$ cat config.mk
export PLATFORM = ihp-sg13g2
export DESIGN_NAME = alu_sequencer
export DESIGN_NICKNAME = d
export VERILOG_FILES = /design/src/rtl/alu_sequencer.sv
export SDC_FILE = /design/constraint.sdc
export NUM_CORES = 1
export LEC_CHECK = 0
export BUFFER_PORTS_ARGS = -buffer_cell sg13g2_buf_2
export CAP_MARGIN = 40
export CORE_MARGIN = 24
export CORE_UTILIZATION = 50
export CTS_CLUSTER_SIZE = 4
export DETAILED_ROUTE_END_ITERATION = 8
export PLACE_DENSITY = 0.78
export SLEW_MARGIN = 20
export SYNTH_ARGS = -nofsm -noshare
export SYNTH_HDL_FRONTEND = slang
export SYNTH_SLANG_ARGS = --single-unit
$ cat constraint.sdc
create_clock -name clk -period 3.5 [get_ports clk]
set_clock_uncertainty 0.2 [all_clocks]
set_input_delay 0.35 -clock clk [delete_from_list [all_inputs] [get_ports clk]]
set_output_delay 0.35 -clock clk [all_outputs]
set_load 0.01 [all_outputs]
$ cat src/rtl/alu_sequencer.sv
`default_nettype none
// ============================================================================
// Module      : alu_sequencer
// Description : Command sequencer around an external combinational 16-bit
//               ALU. Accepts one command at a time, drives the ALU for the
//               arithmetic opcodes, keeps a 32-bit accumulator and sticky
//               error flags, and returns one response per command.
// Ports       : clk, rst           - clock, async active-high reset
//               CmdValid/CmdReady  - command handshake
//               CmdOpCode/Operand  - command opcode (4b) and operand (16b)
//               AluA/AluB/AluOpCode- ALU operand/opcode drive
//               AluResult/AluError - ALU result (32b), errors (ovf, div0)
//               Acc, ErrorSticky   - accumulator and sticky ALU errors
//               RspValid/RspReady  - response handshake, RspError status
//               Busy               - high whenever not idle
// Revision    : 1.0 - initial release
// ============================================================================
module alu_sequencer (
    input  logic        clk,
    input  logic        rst,
    input  logic        CmdValid,
    output logic        CmdReady,
    input  logic [3:0]  CmdOpCode,
    input  logic [15:0] CmdOperand,
    output logic [15:0] AluA,
    output logic [15:0] AluB,
    output logic [3:0]  AluOpCode,
    input  logic [31:0] AluResult,
    input  logic [1:0]  AluError,
    output logic [31:0] Acc,
    output logic [1:0]  ErrorSticky,
    output logic        RspValid,
    input  logic        RspReady,
    output logic [1:0]  RspError,
    output logic        Busy
);

    localparam logic [3:0] c_OP_NOOP  = 4'b0000;
    localparam logic [3:0] c_OP_CLEAR = 4'b0001;
    localparam logic [3:0] c_OP_LOAD  = 4'b0010;
    localparam logic [3:0] c_OP_ADD   = 4'b0100;
    localparam logic [3:0] c_OP_SUB   = 4'b0101;
    localparam logic [3:0] c_OP_MUL   = 4'b0110;
    localparam logic [3:0] c_OP_DIV   = 4'b0111;
    localparam logic [3:0] c_OP_MOD   = 4'b1000;

    localparam logic [1:0] c_ERR_ILLEGAL = 2'b11;

    typedef enum logic [1:0] {
        S_IDLE    = 2'd0,
        S_ISSUE   = 2'd1,
        S_CAPTURE = 2'd2,
        S_RESPOND = 2'd3
    } state_t;

    state_t      r_state_q,  w_state_d;
    logic [31:0] r_acc_q,    w_acc_d;
    logic [1:0]  r_sticky_q, w_sticky_d;
    logic [1:0]  r_rsp_err_q, w_rsp_err_d;
    logic [15:0] r_alu_a_q,  w_alu_a_d;
    logic [15:0] r_alu_b_q,  w_alu_b_d;
    logic [3:0]  r_alu_op_q, w_alu_op_d;

    always_ff @(posedge clk or posedge rst) begin
        if (rst) begin
            r_state_q   <= S_IDLE;
            r_acc_q     <= 32'd0;
            r_sticky_q  <= 2'b00;
            r_rsp_err_q <= 2'b00;
            r_alu_a_q   <= 16'd0;
            r_alu_b_q   <= 16'd0;
            r_alu_op_q  <= 4'd0;
        end else begin
            r_state_q   <= w_state_d;
            r_acc_q     <= w_acc_d;
            r_sticky_q  <= w_sticky_d;
            r_rsp_err_q <= w_rsp_err_d;
            r_alu_a_q   <= w_alu_a_d;
            r_alu_b_q   <= w_alu_b_d;
            r_alu_op_q  <= w_alu_op_d;
        end
    end

    always_comb begin
        w_state_d   = r_state_q;
        w_acc_d     = r_acc_q;
        w_sticky_d  = r_sticky_q;
        w_rsp_err_d = r_rsp_err_q;
        w_alu_a_d   = r_alu_a_q;
        w_alu_b_d   = r_alu_b_q;
        w_alu_op_d  = r_alu_op_q;

        case (r_state_q)
            S_IDLE: begin
                // CmdReady is high throughout IDLE, so CmdValid alone is the
                // accept condition here.
                if (CmdValid) begin
                    w_rsp_err_d = 2'b00;
                    w_state_d   = S_RESPOND;
                    case (CmdOpCode)
                        c_OP_NOOP: ;
                        c_OP_CLEAR: begin
                            w_acc_d    = 32'd0;
                            w_sticky_d = 2'b00;
                        end
                        c_OP_LOAD: begin
                            w_acc_d = {{16{CmdOperand[15]}}, CmdOperand};
                        end
                        c_OP_ADD, c_OP_SUB, c_OP_MUL, c_OP_DIV, c_OP_MOD: begin
                            // Only the low half of the accumulator is an ALU operand.
                            w_alu_a_d  = r_acc_q[15:0];
                            w_alu_b_d  = CmdOperand;
                            w_alu_op_d = CmdOpCode;
                            w_state_d  = S_ISSUE;
                        end
                        default: begin
                            w_rsp_err_d = c_ERR_ILLEGAL;
                        end
                    endcase
                end
            end
            S_ISSUE: begin
                // One cycle of settling time for the combinational ALU.
                w_state_d = S_CAPTURE;
            end
            S_CAPTURE: begin
                if (AluError == 2'b00) begin
                    w_acc_d     = AluResult;
                    w_rsp_err_d = 2'b00;
                end else begin
                    w_rsp_err_d = AluError;
                    w_sticky_d  = r_sticky_q | AluError;
                end
                w_alu_a_d  = 16'd0;
                w_alu_b_d  = 16'd0;
                w_alu_op_d = 4'd0;
                w_state_d  = S_RESPOND;
            end
            S_RESPOND: begin
                if (RspReady) begin
                    w_state_d = S_IDLE;
                end
            end
            default: begin
                w_state_d = S_IDLE;
            end
        endcase
    end

    assign CmdReady    = (r_state_q == S_IDLE);
    assign Busy        = (r_state_q != S_IDLE);
    assign RspValid    = (r_state_q == S_RESPOND);
    assign RspError    = r_rsp_err_q;
    assign Acc         = r_acc_q;
    assign ErrorSticky = r_sticky_q;
    assign AluA        = r_alu_a_q;
    assign AluB        = r_alu_b_q;
    assign AluOpCode   = r_alu_op_q;

endmodule
`default_nettype wire

=== Word-level counts from Yosys, hierarchy flattened ===
Cells that the tools add are included.
Widths: inputs -> output; s select.

* Input bits: 58
* Register bits: 74
* Output and inout port bits: 75

* Reduce and logical (&&, ||, !) cells: 12
* Bitwise logic cells: 1
* Equal/unequal tests: 17
* Multiplexer cells: 25

{| class="wikitable"
|+ Operators with widths
! operator !! count
|-
| $pmux 32 s2 || 2
|-
| $mux 16 || 4
|-
| $mux 32 || 2
|-
| $pmux 16 s2 || 2
|-
| $mux 2 || 9
|-
| $eq 4x3->1 const B || 4
|-
| $mux 4 || 2
|-
| $pmux 2 s2 || 2
|-
| $pmux 2 s4 || 1
|-
| $pmux 4 s2 || 1
|-
| $reduce_and 4->1 || 2
|-
| $reduce_or 8->1 || 1
|-
| $ne 2x1->1 const B || 3
|-
| $ne 2x2->1 const B || 3
|-
| $reduce_or 5->1 || 1
|-
| $eq 2x2->1 const B || 2
|-
| $eq 4x1->1 const B || 1
|-
| $eq 4x2->1 const B || 1
|-
| $eq 4x4->1 const B || 1
|-
| $logic_not 2->1 || 2
|-
| $logic_not 4->1 || 1
|-
| $reduce_and 2->1 || 2
|-
| $reduce_bool 2->1 || 2
|-
| $ne 3x1->1 const B || 1
|-
| 3 further kinds || 3
|}

=== Depth between registers and ports, before layout ===
Gate-level depths: netlist (run 1).

* Word-level depth: 5
* Depth in mapped cells: 6
* Gate-level depth less buffers: 4

=== Least setup slack after synthesis (run 1) ===
Ideal clock, no wire load.

* Kind: input to register
* Start: input port CmdOpCode[2]
* End: register r_acc_q[15], in the netlist Acc[15]
* Path buffers: 1
* Data required time: 3.182 ns
* Setup time: 0.118 ns
* Stages on the path: 5
* Path slack: 2.136 ns
* Arrival time: 1.047 ns
* Path through: or2_1 > nor4_2 > buf_8 > a21o_2 > mux2_1

* Cells in the longest elaborated chain, start to end: 4
* Elaborated cells on any way between the ends: 7
* Classes of those cells: 3 x eq/ne; 3 x mux; 1 x reduce/logical

{| class="wikitable"
|+ Ends and longest elaborated chain
! item !! line !! text
|-
| from (decl) || 23 || <nowiki>input logic [3:0] CmdOpCode,</nowiki>
|-
| $eq 4x2->1 or $eq 4x1->1 (tied branches) || 100 || <nowiki>case (CmdOpCode)</nowiki>
|-
| $pmux 32 s2 || 100 ||
|-
| $mux 32 || 97 || <nowiki>if (CmdValid) begin</nowiki>
|-
| $pmux 32 s2 || 93 || <nowiki>case (r_state_q)</nowiki>
|-
| to (signal assigned) || 75 || <nowiki>r_acc_q <= w_acc_d;</nowiki>
|-
| to (decl) || 57 || <nowiki>logic [31:0] r_acc_q, w_acc_d;</nowiki>
|}

Several ways; a longest one is shown, not always the timed one. The select of a mux whose other input is x is not followed.
A chain may end at the register's enable or synchronous reset.

=== Final worst setup path (run 1) ===
* Start: register r_state_q[0]
* End: register r_acc_q[9], in the netlist Acc[9]

* Cells in the longest elaborated chain, start to end: 3
* Elaborated cells on any way between the ends: 8
* Classes of those cells: 4 x eq/ne; 1 x mux; 3 x reduce/logical

{| class="wikitable"
|+ Ends and longest elaborated chain
! item !! line !! text
|-
| from (decl) || 56 || <nowiki>state_t r_state_q, w_state_d;</nowiki>
|-
| from (signal assigned) || 74 || <nowiki>r_state_q <= w_state_d;</nowiki>
|-
| $eq 2x2->1 or $logic_not 2->1 (tied branches) || 93 ||
|-
| $ne 2x2->1 (no source line), or another cell as far along || n/a ||
|-
| $reduce_and 4->1 (no source line) || n/a ||
|}

Several ways; a longest one is shown, not always the timed one.

==> metrics.txt, run 1 <==
run status=finished with violations; violations in the final reports=fanout limit; switching part of the total power=0.262; Max rail drop VDD=3730 µV; RSZ-0062 raised after global routing=no; Detail Route Antenna Nets=0; antenna cell count=0; worst slew slack as a fraction of its limit=0.867; Syn Std Cell Area=7170 µm²; DPL Wire Length=14500 µm; die area=28100 µm²; ratio of cells with drive above 1 in the final layout=0.278; post-synthesis cell type with the largest combined area=dfrbpq_1; dominant register cell in the synthesized netlist=dfrbpq_1; final weighted congestion in routability-driven placement=0.587; initial antenna violation count=0; Final Slew Violations=0; number of buffers inserted by port buffering=132; detailed-routed wire length on Metal3=8640 µm; clock buffer depth=2; wire length of the first global-routing pass=approximately 27000 µm; arrival time worst endpoint=about 1.8 ns; Tapcell Cnt=0; nature of the critical path startpoint=flip-flop; Metal4 routed wirelength=just under 400 µm; class of the most critical setup path=reg -> reg; transition time at the pin with the least slew margin=roughly 0.33 ns; Routed Wire Length=17700 µm; combinational cell fraction of total power=0.289; number of top-level pins=133; Leak Pwr=383 nW; minimum clock period after layout=1.82 ns; Area growth syn-to-layout=23.6%; post-synthesis net count=471; H-tree depth=4; share of the yosys chip area belonging to registers=0.506; wire length on Metal2=8650 µm; GRT overflow=0; number of rows created at floorplan=31; vertical extent of the die=168 µm; Post-Synthesis Mean Instance Area=17.3 µm²; total net switching power=0.824 mW; Clk network pwr share=0.182; CTS Root Cell=buf_4; share of the synthesized area in the top cell type=0.506; first-pass detailed-route iteration total=4; leading post-synthesis cells by cell area=dfrbpq_1, mux2_1, nand4_1; maximum fanout count along the critical path=8; pwr/cell area=355 nW/µm²; total instance count after detailed placement=approximately 570; total core area=14000 µm²; Gate Count Post-Synth=413; clock network latency to the later pin of the worst-skew pair=0.33 ns; Max-cap violations=0; overall routing resource usage=0.0849; Clock Sinks=74; Int Power=between 2 and 2.5 mW; post-DR wirelength/cell=30.0 µm; post-detailed-route DRC marker count=0; most instantiated cells after synthesis=dfrbpq_1, nor2b_1, o21ai_1, nand2_1; post_cts resized=0; routed via count=3599; type of the most critical hold path=in -> reg; Die Width=168 µm; CTS tree=built; Final Setup Violations=0; layout net count=643; pins over their fanout limit=1; Unique masters post-synth=25; post-route insts no fill=589; Starting Density=0.512; count leader, synth=dfrbpq_1; endpoint type of the worst setup path=flip-flop; number of synthesized register bits=74; clock-pin slew on the worst setup and hold paths=0.03 ns; Reg power frac=0.529; maximum operating frequency=0.548 GHz; TNS Setup=0 ns; number of buffers added for setup after CTS=0; number of buffers created by CTS=17; via count of the first global-routing pass=3735; Iteration-0 DRC Markers=218; maximum number of pins on one net before global-route repair=17; Synth warnings=1; required time at the endpoint of the critical path=3.51 ns; per-cell via count in the routed design=6.11; post-route clock period utilization=0.521; number of endpoints with negative hold slack in the final report=0
==> logic make-up after synthesis <==
kind of cell    share of synthesized area
mux                                0.0810
compound gates                      0.124
flops                               0.506
simple gates                        0.232
xor+xnor                          0.00203
buf+inv                            0.0555
==> sequential cells by signal, summed over array words and instances, names as in the netlist <==
register and flops:
Acc 32, AluA 16, AluB 16, AluOpCode 4, ErrorSticky 2, RspError 2
r_state_q 2
==> path summary, 6_finish.rpt <==
check | end | start | slack, ns | depth (start not counted)
max | Acc[9] | r_state_q[0] | 1.68 | 6
min | AluB[14] | CmdOperand[14] | 0.02 | 3
max reg2reg | Acc[9] | r_state_q[0] | 1.68 | 6
min reg2reg | AluOpCode[0] | AluOpCode[0] | 0.11 | 2
max in group asynchronous | AluB[6] | rst | 2.25 | 5
min in group asynchronous | Acc[18] | rst | 0.09 | 2
==> stage by stage <==
stage          hold slack [ns]  setup slack [ns]   util  instance area, µm²  power (mW)
2_1_floorplan            0.102              1.45      -                7170        2.19
3_3_place_gp            0.0882              1.65  0.601                8420        2.56
3_5_place_dp            0.0989              1.58  0.601                8420        2.59
4_1_cts                0.00898              1.68  0.632                8860        3.16
5_1_grt                0.00141              1.56  0.632                8860        3.30
6_report                0.0214              1.68  0.632                8860        3.15
==> cell usage in the layout, fill, tap and decap left out, drive strengths merged <==
cell type / netlist / routed
a22oi: 5 / 5
nor2b: 41 / 41
a21oi: 2 / 2
inv: 7 / 13
nand3: 37 / 37
mux2: 32 / 32
o21ai: 40 / 40
nor2: 5 / 5
dlygate4sd3: 0 / 1
or2: 1 / 1
nor4: 1 / 1
nor3: 1 / 1
nand4: 37 / 37
nand2: 39 / 39
a21o: 34 / 34
buf: 37 / 206
nand2b: 3 / 3
dfrbpq: 74 / 74
and2: 16 / 16
xnor2: 1 / 1
==> power by group through the flow <==
stage	Clock [mW]	Sequential, mW	Combinational (mW)
final	0.573	1.66	0.909
after global routing	0.613	1.69	0.996
after CTS	0.579	1.67	0.918
after detailed placement	0	1.68	0.915
after global placement	0	1.67	0.890
after floorplan	0	1.69	0.495
==> critical path, stage by stage, from the launching register on <==
cell and delay (ns):
dfrbpq_1 0.23, nor2_2 0.19, nand3_1 0.13, o21ai_1 0.22
buf_1 0.26, buf_1 0.25, mux2_1 0.22
==> per-layer routing <==
layer   track usage  share of wire
Metal3        0.144           0.49
Metal5            0              0
Metal2        0.201           0.49
Metal4     0.000317          0.023
==> layout make-up <==
class | count | area [µm²]
Fill cell | 691 | 5150
Sequential cell | 74 | 3630
Multi-Input combinational cell | 295 | 3140
Timing Repair Buffer | 190 | 1630
Clock buffer | 17 | 392
Inverter | 7 | 38.1
Clock inverter | 6 | 32.7
==> what timing repair did <==
action	4_1_cts	5_1_grt
setup endpoints to repair	0	0
hold buffers	1	0
endpoints found under the hold margin	2	0
No activity file was read; power rests on OpenSTA's default activity.
==> run 2, diff against run 1 <==
- ABC_AREA: default -> 1
- PLACE_DENSITY: 0.78 -> 0.79
- clock period: 3.5 -> 1.8 ns (I/O delays scaled with it)
==> run 2 against run 1 <==
The flow still finishes with violations (fanout limit). Worst hold slack improved by 0.067 ns. Routed wire length rose by 12%. Combinational power rose to 2.7 times the previous value. Clock power rose by 97%. First-iteration DRC count rose by 76%. Flip-flop and latch count did not move. Synthesized cell count rose by 22%. Sequential power rose by 110%. Utilization rose by 9.4 points. Sequential share of layout area fell by 3.8 points. Largest cell class unchanged. Largest power group unchanged.
==> metrics.txt, run 2 <==
routed via count=4272 (+19%); dominant register cell in the synthesized netlist=dfrbpq_1; Clock Sinks=74 (unchanged); length in cells of the worst reg-to-reg path=6 (unchanged); number of rows created at floorplan=30 (-3.2%); Post-Synthesis Mean Instance Area=14.1 µm² (-19%); detailed-routed wire length on Metal3=7810 µm (-9.7%); CTS Root Cell=buf_4; Synth warnings=1 (unchanged); share of the yosys chip area belonging to registers=0.513 (+0.00674); cell with the biggest individual delay on the critical path=dlygate4sd3_1; category of cells accounting for the largest share of critical-path delay=buffers and inverters; Unique masters post-synth=16 (-36%); per-cell via count in the routed design=5.72 (-6.4%); final hold slack=0.0879 ns (+0.0666 ns); number of synthesized register bits=74 (unchanged); RSZ-0062 raised after global routing=no; number of buffers added for setup after CTS=0 (unchanged); class of the most critical setup path=in -> reg; final weighted congestion in routability-driven placement=0.547 (-6.8%); Critical Path Max Stage Delay=0.40 ns (+0.14 ns); overall routing resource usage=0.0954 (+0.0106); vertical extent of the die=167 µm (-0.47%); violations in the final reports=fanout limit; run status=finished with violations; endpoint type of the worst setup path=flip-flop; hold worst-path end=AluOpCode[1]; maximum operating frequency=0.576 GHz; CTS tree=built; commonest non-fill, non-tap cell in the layout=nand2_1; post-route clock period utilization=0.964; Iteration-0 DRC Markers=384 (+76%); worst hold path stage count=2 (-1); reg-to-reg endpoint=RspError[0]; worst r2r src=r_state_q[1]; Leak Pwr=302 nW (-21%); post-layout total power=7.05 mW (+120%); buffers and inverters on the worst path=5 (+3); DPL Wire Length=14300 µm (-1.3%); Max-cap violations=0 (unchanged); antenna cell count=0 (unchanged); Die Width=167 µm (-0.47%); required time at the endpoint of the critical path=1.81 ns (-1.70 ns); nature of the critical path startpoint=input port; switching part of the total power=0.308 (+0.0459); max reg flops=32 (unchanged); Reg area=3630 µm² (unchanged); total core area=13400 µm² (-4.0%); Reg power frac=0.487 (-0.042); Starting Density=0.526 (+0.0143); Detail Route Antenna Nets=0 (unchanged); worst path setup slack after routing=0.0653 ns (-1.61 ns); Routed Wire Length=19800 µm (+12%); count leader, synth=nand2_1; slack of the worst reg-to-reg path=0.08 ns (-1.60 ns); worst path cell trace=dlygate4sd3_1 -> buf_2 -> o21ai_1 -> inv_1 -> buf_1 -> nor2_1 -> a21oi_1 -> dlygate4sd3_1; top library cells by usage in the layout, fill and taps aside=nand2_1, buf_2, dfrbpq_1; number of top-level pins=133 (unchanged); leading post-synthesis cells by cell area=dfrbpq_1, nand2_1, nand3_1; hold bufs inserted after CTS=62 (+61); GRT overflow=0 (unchanged); most instantiated cells after synthesis=nand2_1, dfrbpq_1, nand3_1, inv_1, a21oi_1; clock buffer depth=2 (unchanged); ratio of cells with drive above 1 in the final layout=0.216 (-0.0629); worst slew slack as a fraction of its limit=0.867 (about the same); combinational cell fraction of total power=0.352 (+0.063); layout net count=801 (+25%); number of endpoints with negative hold slack in the final report=0 (unchanged); H-tree depth=4 (unchanged); first-pass detailed-route iteration total=5 (+1); Final Slew Violations=0 (unchanged); most common cell type on the critical path=dlygate4sd3_1; post-DR wirelength/cell=26.5 µm (-12%); post-detailed-route DRC marker count=0 (unchanged); type of the most critical hold path=reg -> reg; Syn Std Cell Area=7070 µm² (-1.3%); total net switching power=2.17 mW (+160%); Max rail drop VDD=27800 µV (+650%); post-synthesis net count=561 (+19%); maximum number of pins on one net before global-route repair=17 (unchanged); arrival time worst endpoint=1.75 ns (-0.09 ns); Gate Count Post-Synth=503 (+22%); Multi-input gate area=2920 µm² (-7.2%); clock network latency to the later pin of the worst-skew pair=0.33 ns (about the same); wire length of the first global-routing pass=30000 µm (+12%); clock-pin slew on the worst setup and hold paths=0.03 ns (about the same); transition time at the pin with the least slew margin=0.333 ns (-0.00193 ns); post_cts resized=0 (unchanged); die area=27900 µm² (-0.95%); utilization after layout=0.727 (+0.0943); initial antenna violation count=0 (unchanged); number of buffers inserted by port buffering=132 (unchanged); Int Power=4.88 mW (+110%); wire length on Metal2=10300 µm (+19%); Area growth syn-to-layout=38.2%; Clk network pwr share=0.161 (-0.021); share of the synthesized area in the top cell type=0.513 (+0.00674); TNS Setup=0 ns (unchanged); worst slack at placement=0.263 ns (-1.32 ns); Metal4 routed wirelength=1650 µm (+310%); number of buffers created by CTS=17 (unchanged); minimum clock period after layout=around 1.7 ns; maximum fanout count along the critical path=8 (unchanged); Tapcell Cnt=0 (unchanged); final-layout fill cell count=626 (-9.4%); pwr/cell area=722 nW/µm² (+100%); Final Setup Violations=0 (unchanged); source of the worst hold timing path=AluOpCode[1]; via count of the first global-routing pass=4181 (+12%); pins over their fanout limit=1 (unchanged); post-synthesis cell type with the largest combined area=dfrbpq_1
-- run 2: cell count changes after synthesis, moves of 16 or more --
cell     delta
inv_1      +18
and2_1     -16
a21oi_1    +20
a21o_1     -24
mux2_1     -32
o21ai_1    -36
nand3_1    +35
nor2b_1    -23
nand2_1   +194
nand4_1    -37
-- run 2: power groups by stage --
stage                     Combinational (mW)  Clock, mW  Sequential (mW)
final                                   2.48       1.13             3.44
after CTS                               2.45       1.15             3.44
after detailed placement                2.31          0             3.45
after floorplan                         1.35          0             3.52
after global placement                  2.25          0             3.43
after global routing                    2.76       1.22             3.49
-- run 2: layout make-up --
class	count	share of cell area
Clock buffer	17	0.0401
Timing Repair Buffer	254	0.271
Inverter	27	0.0156
Clock inverter	6	0.00334
Sequential cell	74	0.371
Multi-Input combinational cell	369	0.298
-- run 2: cell families after synthesis --
family | synth area share
buffers and inverters | 0.0749
DFF | 0.513
and+or+nand+nor | 0.379
AOI/OAI and AO/OA | 0.0334
-- run 2: worst max path at each step --
stage | startpoint | to | slack [ns] | cells after the start
2_1_floorplan | rst | Acc[0] | 0.57 | 1
3_3_place_gp | CmdOpCode[0] | AluA[8] | 0.32 | 9
3_5_place_dp | CmdOpCode[0] | AluA[12] | 0.26 | 9
4_1_cts | CmdValid | RspError[0] | 0.15 | 8
5_1_grt | r_state_q[1] | RspError[0] | 0.005 | 6
6_report | CmdValid | RspError[0] | 0.07 | 8
-- run 2: routing by layer --
| layer | GRT usage | share of wire |
|---|---|---|
| Metal4 | 0.0111 | 0.083 |
| Metal2 | 0.253 | 0.52 |
| Metal3 | 0.132 | 0.39 |
| Metal5 | 0 | 0.00040 |
-- run 2: stage by stage --
step           std cells  instance area (µm²)
2_1_floorplan        503                 7070
4_1_cts              747                 9770
3_5_place_dp         662                 8330
5_1_grt              747                 9770
3_3_place_gp         662                 8330
6_report             747                 9770
-- run 2: worst min-delay path, stage by stage, from the launching register on --
cell      delay, ns
dfrbpq_1       0.18
nand2_1        0.04
nand2_1        0.04
==> run 3, diff against run 2 <==
- CORE_UTILIZATION: 50 -> 47
- PLACE_DENSITY: 0.79 -> 0.76
- clock period: 1.8 -> 1.5 ns (I/O delays scaled with it)
==> run 3 against run 2 <==
The flow still finishes with violations (fanout limit). Power grew 20%. Non-clock buffer count grew 4. Largest cell class unchanged. Clock power grew 19%. Critical endpoint is now Acc[18]. Critical path depth grew 1.
==> metrics.txt, run 3 (same netlist as run 2, synthesis figures left out) <==
run status=finished with violations; violations in the final reports=fanout limit; Detail Route Antenna Nets=0 (unchanged); Starting Density=0.493 (-0.0329); layout net count=805 (+0.50%); number of top-level pins=133 (unchanged); CTS tree=built; number of buffers added for setup after CTS=0 (unchanged); total core area=14300 µm² (+6.7%); area after detailed placement=8440 µm² (+1.3%); vertical extent of the die=171 µm (+2.2%); wire length of the first global-routing pass=28400 µm (-5.4%); final-layout fill cell count=697 (+11%); Tapcell Cnt=0 (unchanged); Iteration-0 DRC Markers=253 (-34%); CTS Root Cell=buf_4; clock network latency to the later pin of the worst-skew pair=0.33 ns (about the same); pwr/cell area=858 nW/µm² (+19%); ratio of cells with drive above 1 in the final layout=0.241 (+0.0255); worst slew slack as a fraction of its limit=0.909 (+0.0414); antenna cell count=0 (unchanged); pins over their fanout limit=1 (unchanged); max reg flops=32 (unchanged); Multi-input gate area=2920 µm² (+0.31%); Max-cap violations=0 (unchanged); maximum number of pins on one net before global-route repair=17 (unchanged); number of rows created at floorplan=31 (+3.3%); worst slack at placement=0.0107 ns (-0.252 ns); first-pass detailed-route iteration total=4 (-1); routed via count=4117 (-3.6%); top library cells by usage in the layout, fill and taps aside=nand2_1, buf_2, dfrbpq_1; die area=29100 µm² (+4.5%); length in cells of the worst reg-to-reg path=9 (+3); nature of the critical path startpoint=input port; number of buffers created by CTS=17 (unchanged); maximum operating frequency=0.710 GHz; RSZ-0062 raised after global routing=yes; clock buffer depth=2 (unchanged); commonest non-fill, non-tap cell in the layout=nand2_1; post-detailed-route DRC marker count=0 (unchanged); clock-pin slew on the worst setup and hold paths=0.03 ns (about the same); final hold slack=0.0857 ns (-0.00227 ns); Area growth syn-to-layout=39.2%; number of endpoints with negative hold slack in the final report=0 (unchanged); TNS Setup=0 ns (unchanged); H-tree depth=4 (unchanged); cell area after layout=9840 µm² (+0.71%); Leak Pwr=356 nW (+18%); Reg area=3630 µm² (about the same); number of buffers inserted by port buffering=132 (unchanged); type of the most critical hold path=reg -> reg; minimum clock period after layout=1.41 ns; via count of the first global-routing pass=4134 (-1.1%); Clock Sinks=74 (unchanged); worst hold path stage count=2 (unchanged); overall routing resource usage=0.0874 (-0.00800); Max rail drop VDD=17200 µV (-38%); initial antenna violation count=0 (unchanged); per-cell via count in the routed design=5.48 (-4.1%); arrival time worst endpoint=1.42 ns (-0.33 ns); final weighted congestion in routability-driven placement=0.558 (+2.0%); endpoint type of the worst setup path=flip-flop; DPL Wire Length=13900 µm (-2.5%); post-route clock period utilization=0.939; worst path setup slack after routing=0.0912 ns (+0.0259 ns); Routed Wire Length=18800 µm (-5.0%); Final Slew Violations=0 (unchanged); Die Width=171 µm (+2.2%); required time at the endpoint of the critical path=1.51 ns (-0.30 ns); post-DR wirelength/cell=25.0 µm (-5.5%); Final Setup Violations=0 (unchanged); transition time at the pin with the least slew margin=0.229 ns (-0.104 ns); class of the most critical setup path=in -> reg; maximum fanout count along the critical path=8 (unchanged); utilization after layout=0.686 (-0.0407); GRT overflow=0 (unchanged)
## run 3: cell count changes in the layout (fill, tap and decap cells not counted), moves of 2 or more
cell	before	now
buf_1	56	47
buf_2	136	150
buf_8	16	18
dlygate4sd3_1	62	58
## run 3: cell type report
| cell class | instances | share of cell area |
|---|---|---|
| clock buffers | 17 | 0.0398 |
| repair buffers | 258 | 0.275 |
| flip-flops and latches | 74 | 0.369 |
| inverters | 27 | 0.0155 |
| multi-input cells | 369 | 0.297 |
| clock inverters | 6 | 0.00332 |
## run 3: repair_timing
action                                  4_1_cts  5_1_grt
cloned                                        0        0
hold endpoints to repair                     62        0
resized for setup                             1       11
endpoints found under the setup margin        1       46
hold buffers                                 58        0
## run 3: path summary, 6_finish.rpt
check,startpoint,end,slack [ns]
worst max-delay path,CmdOpCode[2],Acc[18],0.09
worst min-delay path,Acc[17],Acc[17],0.09
worst max register to register,r_state_q[1],Acc[20],0.13
worst min register to register,Acc[17],Acc[17],0.09
max in group asynchronous,rst,Acc[19],0.43
min in group asynchronous,rst,AluA[1],0.27
## run 3: per-layer routing
metal | vias to the layer above | track usage | wire length [µm]
Metal4 | 4 | 0.00249 | 1090
Metal5 | - | 0 | 79
Metal1 | 2122 | - | -
Metal2 | 1839 | 0.226 | 9740
Metal3 | 152 | 0.132 | 7880
## run 3: through the flow
stage	cells	power, mW
floorplan	503	5.85
global placement	668	6.90
detailed placement	670	6.98
CTS	751	8.45
global route	751	8.97
finish	751	8.44
## run 3: power breakdown
part / switching (mW) / total (mW) / internal [mW]
Sequential: 0.309 / 4.12 / 3.81
Clock: 0.539 / 1.35 / 0.814
Combinational: 1.70 / 2.97 / 1.26
Total: 2.55 / 8.44 / 5.89
## run 3: critical path: stages
cell	delay, ns
dlygate4sd3_1	0.37
buf_2	0.10
nor2_1	0.11
nand3_1	0.13
nand3_1	0.12
buf_1	0.14
buf_2	0.15
nand3_1	0.10
nand2_1	0.05
